<file path="src/rtl/pipe_adder_if.sv">
// pipe_adder_if: operand/result handshake bundle for pipe_adder.
//   in_valid/in_ready    operand bundle handshake (a, b, c_in, sub)
//   out_valid/out_ready  result bundle handshake (sum, c_out, ovf)
//   master: producer/consumer side (drives operands and out_ready)
//   slave : adder side (drives in_ready and the result bundle)
interface pipe_adder_if #(
  parameter int unsigned WIDTH = 16
);
  logic             in_valid;
  logic             in_ready;
  logic [WIDTH-1:0] a;
  logic [WIDTH-1:0] b;
  logic             c_in;
  logic             sub;
  logic             out_valid;
  logic             out_ready;
  logic [WIDTH-1:0] sum;
  logic             c_out;
  logic             ovf;

  modport master (
    output in_valid, a, b, c_in, sub, out_ready,
    input  in_ready, out_valid, sum, c_out, ovf
  );

  modport slave (
    input  in_valid, a, b, c_in, sub, out_ready,
    output in_ready, out_valid, sum, c_out, ovf
  );
endinterface

</file>
<file path="src/rtl/pipe_adder.sv">
// pipe_adder: pipelined WIDTH-bit add/subtract with carry-in, carry-out and
// signed overflow. The carry chain is cut into STAGES segments of
// WIDTH/STAGES bits, one segment per register stage; latency is STAGES
// cycles and throughput one operation per clock.
// Ports:
//   clk    rising-edge clock
//   rst_n  asynchronous active-low reset
//   bus    pipe_adder_if.slave
//            in:  in_valid, a, b, c_in (add only), sub, out_ready
//            out: in_ready, out_valid, sum, c_out, ovf
module pipe_adder #(
  parameter int unsigned WIDTH  = 16,
  parameter int unsigned STAGES = 4
) (
  input  logic          clk,
  input  logic          rst_n,
  pipe_adder_if.slave   bus
);

  localparam int unsigned SEG = WIDTH / STAGES;

  if (WIDTH < 2 || STAGES < 1 || STAGES > WIDTH || (WIDTH % STAGES) != 0) begin : g_bad_params
    $error("pipe_adder: WIDTH must be >= 2 and a multiple of STAGES");
  end

  // One pipeline stage. a/b hold the full operand word; the slices above
  // the current segment are the not-yet-summed skewed operands, and the MSBs
  // ride along to the last stage for the overflow decision. sum holds the
  // result slices produced so far, so all segments leave aligned.
  typedef struct packed {
    logic             valid;
    logic             carry;
    logic [WIDTH-1:0] sum;
    logic [WIDTH-1:0] a;
    logic [WIDTH-1:0] b;
  } stage_t;

  stage_t stage_q [STAGES];
  stage_t stage_d [STAGES];
  stage_t in_stage;
  logic   advance;

  // Adds segment k of src.a/src.b with src.carry, filling that slice of sum.
  function automatic stage_t seg_add(input stage_t src, input int unsigned k);
    stage_t     r;
    logic [SEG:0] s;
    r = src;
    s = {1'b0, src.a[k*SEG +: SEG]} + {1'b0, src.b[k*SEG +: SEG]}
      + {{SEG{1'b0}}, src.carry};
    r.sum[k*SEG +: SEG] = s[SEG-1:0];
    r.carry             = s[SEG];
    return r;
  endfunction

  // Global stall: the whole pipe moves only when the output slot frees up.
  assign advance = !stage_q[STAGES-1].valid || bus.out_ready;

  // Bubbles enter with zeroed data so idle outputs never carry stale or X data.
  always_comb begin
    in_stage = '0;
    if (bus.in_valid) begin
      in_stage.valid = 1'b1;
      in_stage.carry = bus.sub | bus.c_in;
      in_stage.a     = bus.a;
      in_stage.b     = bus.sub ? ~bus.b : bus.b;
    end
  end

  always_comb begin
    for (int unsigned k = 0; k < STAGES; k++) begin
      stage_d[k] = stage_q[k];
    end
    if (advance) begin
      stage_d[0] = seg_add(in_stage, 0);
      for (int unsigned k = 1; k < STAGES; k++) begin
        stage_d[k] = seg_add(stage_q[k-1], k);
      end
    end
  end

  always_ff @(posedge clk or negedge rst_n) begin
    if (!rst_n) begin
      for (int unsigned k = 0; k < STAGES; k++) begin
        stage_q[k] <= '0;
      end
    end else begin
      for (int unsigned k = 0; k < STAGES; k++) begin
        stage_q[k] <= stage_d[k];
      end
    end
  end

  assign bus.in_ready  = advance;
  assign bus.out_valid = stage_q[STAGES-1].valid;
  assign bus.sum       = stage_q[STAGES-1].sum;
  assign bus.c_out     = stage_q[STAGES-1].carry;
  assign bus.ovf       = (stage_q[STAGES-1].a[WIDTH-1] == stage_q[STAGES-1].b[WIDTH-1])
                      && (stage_q[STAGES-1].sum[WIDTH-1] != stage_q[STAGES-1].a[WIDTH-1]);

endmodule
</file>
<file path="src/flat_wrapper.sv">
// flat-port wrapper written by rule: the top's interface ports become plain ports
module pipe_adder_flat 
#(
  parameter int unsigned WIDTH  = 16,
  parameter int unsigned STAGES = 4
)
  (clk, rst_n, bus_in_valid, bus_a, bus_b, bus_c_in, bus_sub, bus_out_ready, bus_in_ready, bus_out_valid, bus_sum, bus_c_out, bus_ovf);
  pipe_adder_if #(.WIDTH(WIDTH)) bus_i ();
  input  logic clk;
  input  logic rst_n;
  input wire logic [$bits(bus_i.in_valid)-1:0] bus_in_valid;
  input wire logic [$bits(bus_i.a)-1:0] bus_a;
  input wire logic [$bits(bus_i.b)-1:0] bus_b;
  input wire logic [$bits(bus_i.c_in)-1:0] bus_c_in;
  input wire logic [$bits(bus_i.sub)-1:0] bus_sub;
  input wire logic [$bits(bus_i.out_ready)-1:0] bus_out_ready;
  output wire logic [$bits(bus_i.in_ready)-1:0] bus_in_ready;
  output wire logic [$bits(bus_i.out_valid)-1:0] bus_out_valid;
  output wire logic [$bits(bus_i.sum)-1:0] bus_sum;
  output wire logic [$bits(bus_i.c_out)-1:0] bus_c_out;
  output wire logic [$bits(bus_i.ovf)-1:0] bus_ovf;
  assign bus_i.in_valid = bus_in_valid;
  assign bus_i.a = bus_a;
  assign bus_i.b = bus_b;
  assign bus_i.c_in = bus_c_in;
  assign bus_i.sub = bus_sub;
  assign bus_i.out_ready = bus_out_ready;
  assign bus_in_ready = bus_i.in_ready;
  assign bus_out_valid = bus_i.out_valid;
  assign bus_sum = bus_i.sum;
  assign bus_c_out = bus_i.c_out;
  assign bus_ovf = bus_i.ovf;
  pipe_adder #(.WIDTH(WIDTH), .STAGES(STAGES)) u_core (.clk(clk), .rst_n(rst_n), .bus(bus_i));
endmodule
</file>
<file path="config.mk">
export PLATFORM = ihp-sg13g2
export DESIGN_NAME = pipe_adder_flat
export DESIGN_NICKNAME = d
export VERILOG_FILES = /design/src/rtl/pipe_adder_if.sv /design/src/rtl/pipe_adder.sv /design/src/flat_wrapper.sv
export SDC_FILE = /design/constraint.sdc
export NUM_CORES = 1
export LEC_CHECK = 0
export BUFFER_PORTS_ARGS = -buffer_cell sg13g2_buf_4
export CAP_MARGIN = 40
export CORE_MARGIN = 20
export CORE_UTILIZATION = 40
export CTS_CLUSTER_DIAMETER = 40
export DETAILED_ROUTE_END_ITERATION = 10
export GPL_ROUTABILITY_DRIVEN = 0
export PLACE_DENSITY = 0.71
export SLEW_MARGIN = 25
export SYNTH_ARGS = -nofsm -noshare
export SYNTH_HDL_FRONTEND = slang
export SYNTH_SLANG_ARGS = --single-unit
export TNS_END_PERCENT = 10
</file>
<file path="constraint.sdc">
create_clock -name clk -period 1.9 [get_ports clk]
set_input_delay 0.38 -clock clk [delete_from_list [all_inputs] [get_ports clk]]
set_output_delay 0.38 -clock clk [all_outputs]
set_load 0.005 [all_outputs]
</file>
Yosys cells after proc, flatten, opt, wreduce, memory -nomap -nowiden

Index checks and enable logic that the tools add are counted.
Widths: inputs -> output; s select.

Register bits: 176
Output and inout port bits: 20
Word-level logic and storage cells: 38

Add/subtract/negate cells: 8
Equal/unequal tests: 2
Multiplexer cells: 3
Bitwise gates (word level): 2
Reductions and logical operators: 3

Operators with widths:

| kind              | count |
|---|---|
| $mux 32           | 1 |
| $add 4x4->5       | 4 |
| $add 5x1->5       | 4 |
| $mux 16           | 1 |
| $not 16->16       | 1 |
| $mux 2            | 1 |
| $eq 1x1->1        | 1 |
| $logic_and 1x1->1 | 1 |
| $logic_not 1->1   | 1 |
| $logic_or 1x1->1  | 1 |
| $ne 1x1->1        | 1 |
| $or 1x1->1        | 1 |

Logic depth before layout (Yosys ltp)

Gate-level depths: netlist of run 1.

Depth in word-level cells: 5
Gate-level depth with buffers: 7

Worst setup path before layout of run 1

OpenSTA, ideal clock, no wires.

Kind: in2reg
Start: input bus_in_valid
End: register u_core.stage_q[184] (netlist bit)
Setup time: 128 ps
Arrival time: 1079 ps
Required time: 1772 ps
Setup slack: 693 ps
Stages on the path: 7
Path buffers: 1
Cell sequence: buf_2 -> and2_1 -> o21ai_1 -> and2_1 -> a21oi_1 -> mux2_1 -> o21ai_1

Word-level cells in the longest chain between the ends: 3
Elaborated cells between the ends (all ways): 4
Classes of those cells: 2 x add/sub; 2 x mux

Ends and longest elaborated chain:

| what                          | line               | source |
|---|---|---|
| start, declared               | flat_wrapper.sv:11 | `input wire logic [$bits(bus_i.in_valid)-1:0] bus_in_valid;` |
| $mux 32                       | pipe_adder.sv:61   | `if (bus.in_valid) begin` |
| $add 4x4->5                   | pipe_adder.sv:48   | `s = {1'b0, src.a[k*SEG +: SEG]} + {1'b0, src.b[k*SEG +: SEG]}` |
| $add 5x1->5 *                 | pipe_adder.sv:49   | `+ {{SEG{1'b0}}, src.carry};` |
| end signal, assigned by index | pipe_adder.sv:88   | `stage_q[k] <= stage_d[k];` |
| end, declared                 | pipe_adder.sv:38   | `stage_t stage_q [STAGES];` |

Mark *: on every way between the ends. The rest lies on a longest branch, timed or not.
A chain may end at the register's enable or synchronous reset.

Worst setup path after layout of run 1

Start: register u_core.stage_q, in the netlist u_core.bus.out_valid
End: output bus_in_ready

Word-level cells in the longest chain between the ends: 2

Ends and longest elaborated chain:

| what             | line               | source |
|---|---|---|
| $logic_not 1->1  | pipe_adder.sv:56   | `assign advance = !stage_q[STAGES-1].valid \|\| bus.out_ready;` |
| $logic_or 1x1->1 | pipe_adder.sv:56   |  |
| end, declared    | flat_wrapper.sv:17 | `output wire logic [$bits(bus_i.in_ready)-1:0] bus_in_ready;` |

Every way passes these cells.

==> impl_metrics.json, run 1 <==
{
  "tapCellCount": 0,
  "ys_warn_count": 1,
  "dr_total_vias": 3081,
  "fin_tns_setup_ns": 0,
  "io_pins": 58,
  "syn_inst": 430,
  "core.rowCount": 37,
  "hold_violations": 0,
  "cts_tree": "built",
  "peakVddDrop_mv": 10.2,
  "worstMarginPinSlew_ns": 0.286,
  "yosysTopAreaCellShare_pct": 58.2,
  "skew_ns": 0.00762,
  "intPower_uw": 5940,
  "seq_power_share_pct": 55.5,
  "yosysTopAreaCell": "dfrbpq_1",
  "drt-total-wl_mm": 13.0,
  "fin_crit_sh_pct": 76.4,
  "synth_seq_cells": 98,
  "io_buffers": 57,
  "grt_pass1_wl_mm": 20.9,
  "clock_latency_ns": 0.29,
  "power_density_mw_per_mm2": 750,
  "grt_max_degree": 17,
  "max-cap-violations": 0,
  "failed_checks": "max-fanout violations",
  "path_clk_slew_ns": 0.03,
  "place_area_sq_mm": 0.00912,
  "dp.cells": 497,
  "multi_input_area_sq_mm": 0.00303,
  "vias_per_cell": 5.84,
  "final_area_sq_mm": 0.00995,
  "synth_area_leaders": "dfrbpq_1, mux2_1, o21ai_1, xnor2_1, nand2_1",
  "routedWlPerCell_microns": 24.6,
  "final-setup-viol-count": 0,
  "power_frac_comb_pct": 19.2,
  "syn_nets": 468,
  "syn_area_sq_mm": 0.00826,
  "cts.repair.resized": 0,
  "status": "complete, but fails checks",
  "dr.pass1.iters": 4,
  "netSwitchingFraction_pct": 20.3,
  "antenna_cells": 0,
  "drc": 0,
  "nFillCells": 1101,
  "crit_arrival_ns": 1.07,
  "worstSetupStartpointType": "flip-flop",
  "clkPwrFrac_pct": 25.3,
  "rsz0062_at_grt": "no",
  "fmaxAchievable_ghz": 0.689,
  "drive_gt1_share_pct": 15.0,
  "max-slew-margin-rel_pct": 88.6,
  "p_sw_uw": 1510,
  "path_max_fanout": 8,
  "path_class": "reg -> out",
  "hp-class": "in -> reg",
  "clock_path_buffers": 2,
  "cts_max_level": 4,
  "postCtsSetupBuffers": 0,
  "whs_path_depth": 3,
  "drt_iter0_markers": 138,
  "antenna_left": 0,
  "yosysSeqAreaShare_pct": 58.2,
  "antenna_found_initial": 0,
  "yosysUniqueCellTypes": 28,
  "nets": 554,
  "grt_overflow": 0,
  "die_width_microns": 184,
  "syn_to_final_growth_pct": 20.5,
  "cpMaxStageDelayCell": "dfrbpq_1",
  "end_kind": "output pin",
  "start_util_pct": 41.3,
  "core_sq_mm": 0.0200,
  "place_hpwl_mm": 10.3,
  "post-route-util_pct": 49.7,
  "synth_most_common_cell": "dfrbpq_1",
  "register_area_sq_mm": 0.00480,
  "hold_slack_ns": 0.258,
  "root_buffer": "buf_8",
  "drv_slew": 0,
  "fanout_violations": 1,
  "period_needed_ns": 1.45,
  "instances_no_fill": 528,
  "grt_pass1_vias": 3291,
  "syn_avg_cell_area_sq_um": 19.2,
  "grt.total_usage_pct": 5.41,
  "dieArea_sq_mm": 0.0337,
  "crit_required_ns": 1.52,
  "clock-sinks": 98,
  "holdBufCountCts": 0,
  "synth_common_cells": "dfrbpq_1, o21ai_1, nand2_1",
  "crit_path_max_incr_delay_ns": 0.18,
  "die_h_microns": 184,
  "p_leak_uw": 0.703,
  "synth_top_flop_cell": "dfrbpq_1",
  "worstRegToRegCells": 6,
  "path_cells": "nor2b_1, inv_2, buf_1, buf_4",
  "numCtsBuffers": 17
}
kinds of logic (layout without fill, tap and decap cells):
group,Yosys count,after routing,share of synthesized area [%]
buffers and inverters,58,156,5.14
xor gates and xnor gates,42,42,7.38
DFF,98,98,58.2
AOI/OAI and AO/OA,84,84,9.58
muxes,40,40,8.79
and+or+nand+nor,108,108,10.9
critical path, delay by kind of cell (launching register included):
kind | cells | cell delay (ns)
buffers and inverters | 3 | 0.41
and+or+nand+nor | 1 | 0.18
DFF | 1 | 0.18
final cells by class:
| cell class | count | area share (%) |
|---|---|---|
| sequential | 98 | 48.3 |
| multi-input combinational | 274 | 30.5 |
| timing repair buffer | 103 | 11.7 |
| clock buffer | 17 | 7.53 |
| inverter | 22 | 1.22 |
| clock inverter | 14 | 0.766 |
through the flow:
step / setup WS [ns] / power (uW)
global placement: 0.451 / 5560
global route: 0.321 / 7790
finish: 0.449 / 7460
detailed placement: 0.429 / 5620
CTS: 0.417 / 7530
floorplan: 0.693 / 5080
power groups by stage:
stage | Combinational (uW) | Sequential (uW) | Clock, uW
2_1_floorplan | 1020 | 4050 | 0
3_5_place_dp | 1450 | 4180 | 0
5_1_grt | 1590 | 4200 | 1990
6_report | 1430 | 4130 | 1890
4_1_cts | 1460 | 4150 | 1920
3_3_place_gp | 1410 | 4150 | 0
registers in the layout, summed over array words and instances (netlist names):
register and flops:
u_core.stage_q 80, u_core.bus.sum 16, u_core.bus.c_out 1, u_core.bus.out_valid 1
metal layers:
metal,GRT usage (%),vias up,wire length (microns)
Metal4,0,4,93
Metal5,0,-,8
Metal1,-,1689,-
Metal2,13.8,1356,7270
Metal3,8.47,32,5640
placed cells by master, fill, tap and decap left out, types with 2 or more instances in the layout:
cell type,synthesis,routed
a21o_1,4,4
a21oi_1,8,8
a22oi_1,2,2
and2_1,8,8
buf_1,33,45
buf_16,1,16
buf_4,0,58
dfrbpq_1,98,98
inv_1,21,35
mux2_1,40,40
nand2_1,46,46
nand2b_1,3,3
nand3_1,21,21
nand3b_1,4,4
nor2_1,11,11
nor2b_1,4,4
nor3_1,3,3
o21ai_1,68,68
or2_1,4,4
xnor2_1,32,32
xor2_1,10,10
worst paths after layout:
kind                                             startpoint                               end  slack [ns]
setup / recovery           u_core.bus.out_valid$_DFFE_PN0P_                      bus_in_ready        0.45
hold / removal                                     bus_a[9]   u_core.stage_q[175]$_DFFE_PN0P_        0.26
setup reg to reg           u_core.bus.out_valid$_DFFE_PN0P_   u_core.stage_q[127]$_DFFE_PN0P_        0.63
hold reg to reg              u_core.stage_q[99]$_DFFE_PN0P_  u_core.bus.out_valid$_DFFE_PN0P_        0.28
max in group asynchronous                             rst_n    u_core.stage_q[85]$_DFFE_PN0P_        1.02
min in group asynchronous                             rst_n   u_core.stage_q[131]$_DFFE_PN0P_        0.49
(Power assumes the default switching activity.)
==> run 2: changes to the inputs <==
==> constraint.sdc (replaced) <==
create_clock -name clk -period 1.4 [get_ports clk]
set_input_delay 0.28 -clock clk [delete_from_list [all_inputs] [get_ports clk]]
set_output_delay 0.28 -clock clk [all_outputs]
set_load 0.005 [all_outputs]
==> impl_metrics.json, run 2 (synthesis gave the netlist of run 1 again) <==
{
  "power_frac_comb_pct": 19.4,
  "holdBufCountCts": 0,
  "clkPwrFrac_pct": 25.2,
  "hold_start": "bus_a[7]",
  "worstSetupStartpointType": "flip-flop",
  "vias_per_cell": 5.85,
  "die_width_microns": 184,
  "path_cells": "nor2b_1, inv_2, buf_2, buf_4",
  "drv_slew": 0,
  "die_h_microns": 184,
  "period_needed_ns": 1.21,
  "rrSetupSlack_ns": 0.29,
  "seq_power_share_pct": 55.3,
  "root_buffer": "buf_8",
  "r2r_end": "u_core.stage_q[127]$_DFFE_PN0P_",
  "fin_tns_setup_ns": 0,
  "grt_pass1_vias": 3294,
  "fmaxAchievable_ghz": 0.824,
  "power_density_mw_per_mm2": 1010,
  "cp.depth": 4,
  "wl_metal3_mm": 5.50,
  "core.rowCount": 37,
  "cts_tree": "built",
  "antenna_cells": 0,
  "path_class": "reg -> out",
  "whs_path_depth": 3,
  "tapCellCount": 0,
  "p_total_uw": 10100,
  "syn_to_final_growth_pct": 21.5,
  "grt_overflow": 0,
  "cts.repair.resized": 0,
  "intPower_uw": 8080,
  "crit_required_ns": 1.12,
  "clock_path_buffers": 2,
  "drt-total-wl_mm": 13.0,
  "hold_path_end": "u_core.stage_q[173]$_DFFE_PN0P_",
  "antenna_left": 0,
  "largest_reg_flops": 80,
  "skew_ns": 0.0139,
  "fin_crit_sh_pct": 86.7,
  "start_util_pct": 41.3,
  "cpLargestDelayFamily": "buffers and inverters",
  "dieArea_sq_mm": 0.0337,
  "crit_arrival_ns": 0.93,
  "rsz0062_at_grt": "no",
  "grt_pass1_wl_mm": 20.9,
  "p_sw_uw": 2060,
  "nets": 563,
  "grt.total_usage_pct": 5.43,
  "worstRegToRegCells": 6,
  "drc": 0,
  "drt_iter0_markers": 173,
  "status": "complete, but fails checks",
  "io_buffers": 57,
  "routedWlPerCell_microns": 24.2,
  "path_clk_slew_ns": 0.03,
  "layout_commonest_cell": "dfrbpq_1",
  "clock_latency_ns": 0.30,
  "final-setup-viol-count": 0,
  "hp-class": "in -> reg",
  "clock-sinks": 98,
  "drt-metal2-wl_mm": 7.25,
  "cts_max_level": 4,
  "dr.pass1.iters": 4,
  "critical_path_buf_inv_count": 3,
  "antenna_found_initial": 0,
  "netSwitchingFraction_pct": 20.3,
  "peakVddDrop_mv": 13.2,
  "postCtsSetupBuffers": 0,
  "failed_checks": "max-fanout violations",
  "path_max_fanout": 8,
  "crit_path_max_incr_delay_ns": 0.18,
  "worstMarginPinSlew_ns": 0.225,
  "numCtsBuffers": 17,
  "p_leak_uw": 0.701,
  "place_hpwl_mm": 10.1,
  "core_sq_mm": 0.0200,
  "max-slew-margin-rel_pct": 91.0,
  "drive_gt1_share_pct": 16.0,
  "grt_max_degree": 17,
  "max-cap-violations": 0,
  "fanout_violations": 1,
  "hold_violations": 0,
  "largest-register": "u_core.stage_q",
  "cpMaxStageDelayCell": "dfrbpq_1",
  "final_cell_mix": "dfrbpq_1, o21ai_1, buf_4",
  "dr_total_vias": 3144,
  "reg2reg_from": "u_core.bus.out_valid$_DFFE_PN0P_",
  "route.metal4.wl_microns": 227,
  "end_kind": "output pin",
  "io_pins": 58
}
==> run 2: changes by cell type in the layout (fill, tap and decap cells not counted), sizes merged <==
cell  change
buf       +9
==> run 2: worst max-delay path by stage <==
stage	from	endpoint	slack (ns)
after floorplan	bus_in_valid	u_core.stage_q[184]$_DFFE_PN0P_	0.29
after global placement	bus_in_valid	u_core.stage_q[160]$_DFFE_PN0P_	0.17
after detailed placement	bus_in_valid	u_core.stage_q[157]$_DFFE_PN0P_	0.17
after CTS	u_core.bus.out_valid$_DFFE_PN0P_	bus_in_ready	0.18
after global routing	u_core.bus.out_valid$_DFFE_PN0P_	bus_in_ready	0.11
final	u_core.bus.out_valid$_DFFE_PN0P_	bus_in_ready	0.19
==> run 2: power groups by stage <==
stage               Clock, uW  Combinational [uW]  Sequential (uW)
floorplan                   0                1390             5500
global placement            0                1940             5630
detailed placement          0                1990             5660
CTS                      2610                2000             5630
global route             2710                2200             5700
finish                   2560                1970             5610
==> run 2: final cells by class <==
cell class              count  area, sq um
fillers                  1095         9970
clock inverters            14         76.2
flip-flops and latches     98         4800
repair buffers            112         1260
multi-input cells         274         3030
clock buffers              17          749
inverters                  22          122
==> run 2: worst register-to-register path: stages (launching register included) <==
cell      delay (ns)
dfrbpq_1        0.18
nor2b_1         0.13
buf_2           0.16
buf_1           0.18
buf_1           0.19
nand2_1         0.09
o21ai_1         0.04
==> run 2: per-layer routing <==
metal	part of all wire (%)	vias up	global-route usage, %
Metal1	-	1707	-
Metal2	56	1396	14.2
Metal3	42	41	8.19
Metal4	1.7	0	0
Metal5	0	-	0
==> run 2: per-stage QoR <==
stage	worst slack (ns)	util [%]	cells	hold slack (ns)	area (sq um)
floorplan	0.293	-	430	0.260	8260
global placement	0.171	46.0	506	0.270	9210
detailed placement	0.172	46.0	506	0.276	9210
CTS	0.176	50.2	537	0.139	10000
global route	0.108	50.2	537	0.139	10000
finish	0.186	50.2	537	0.156	10000
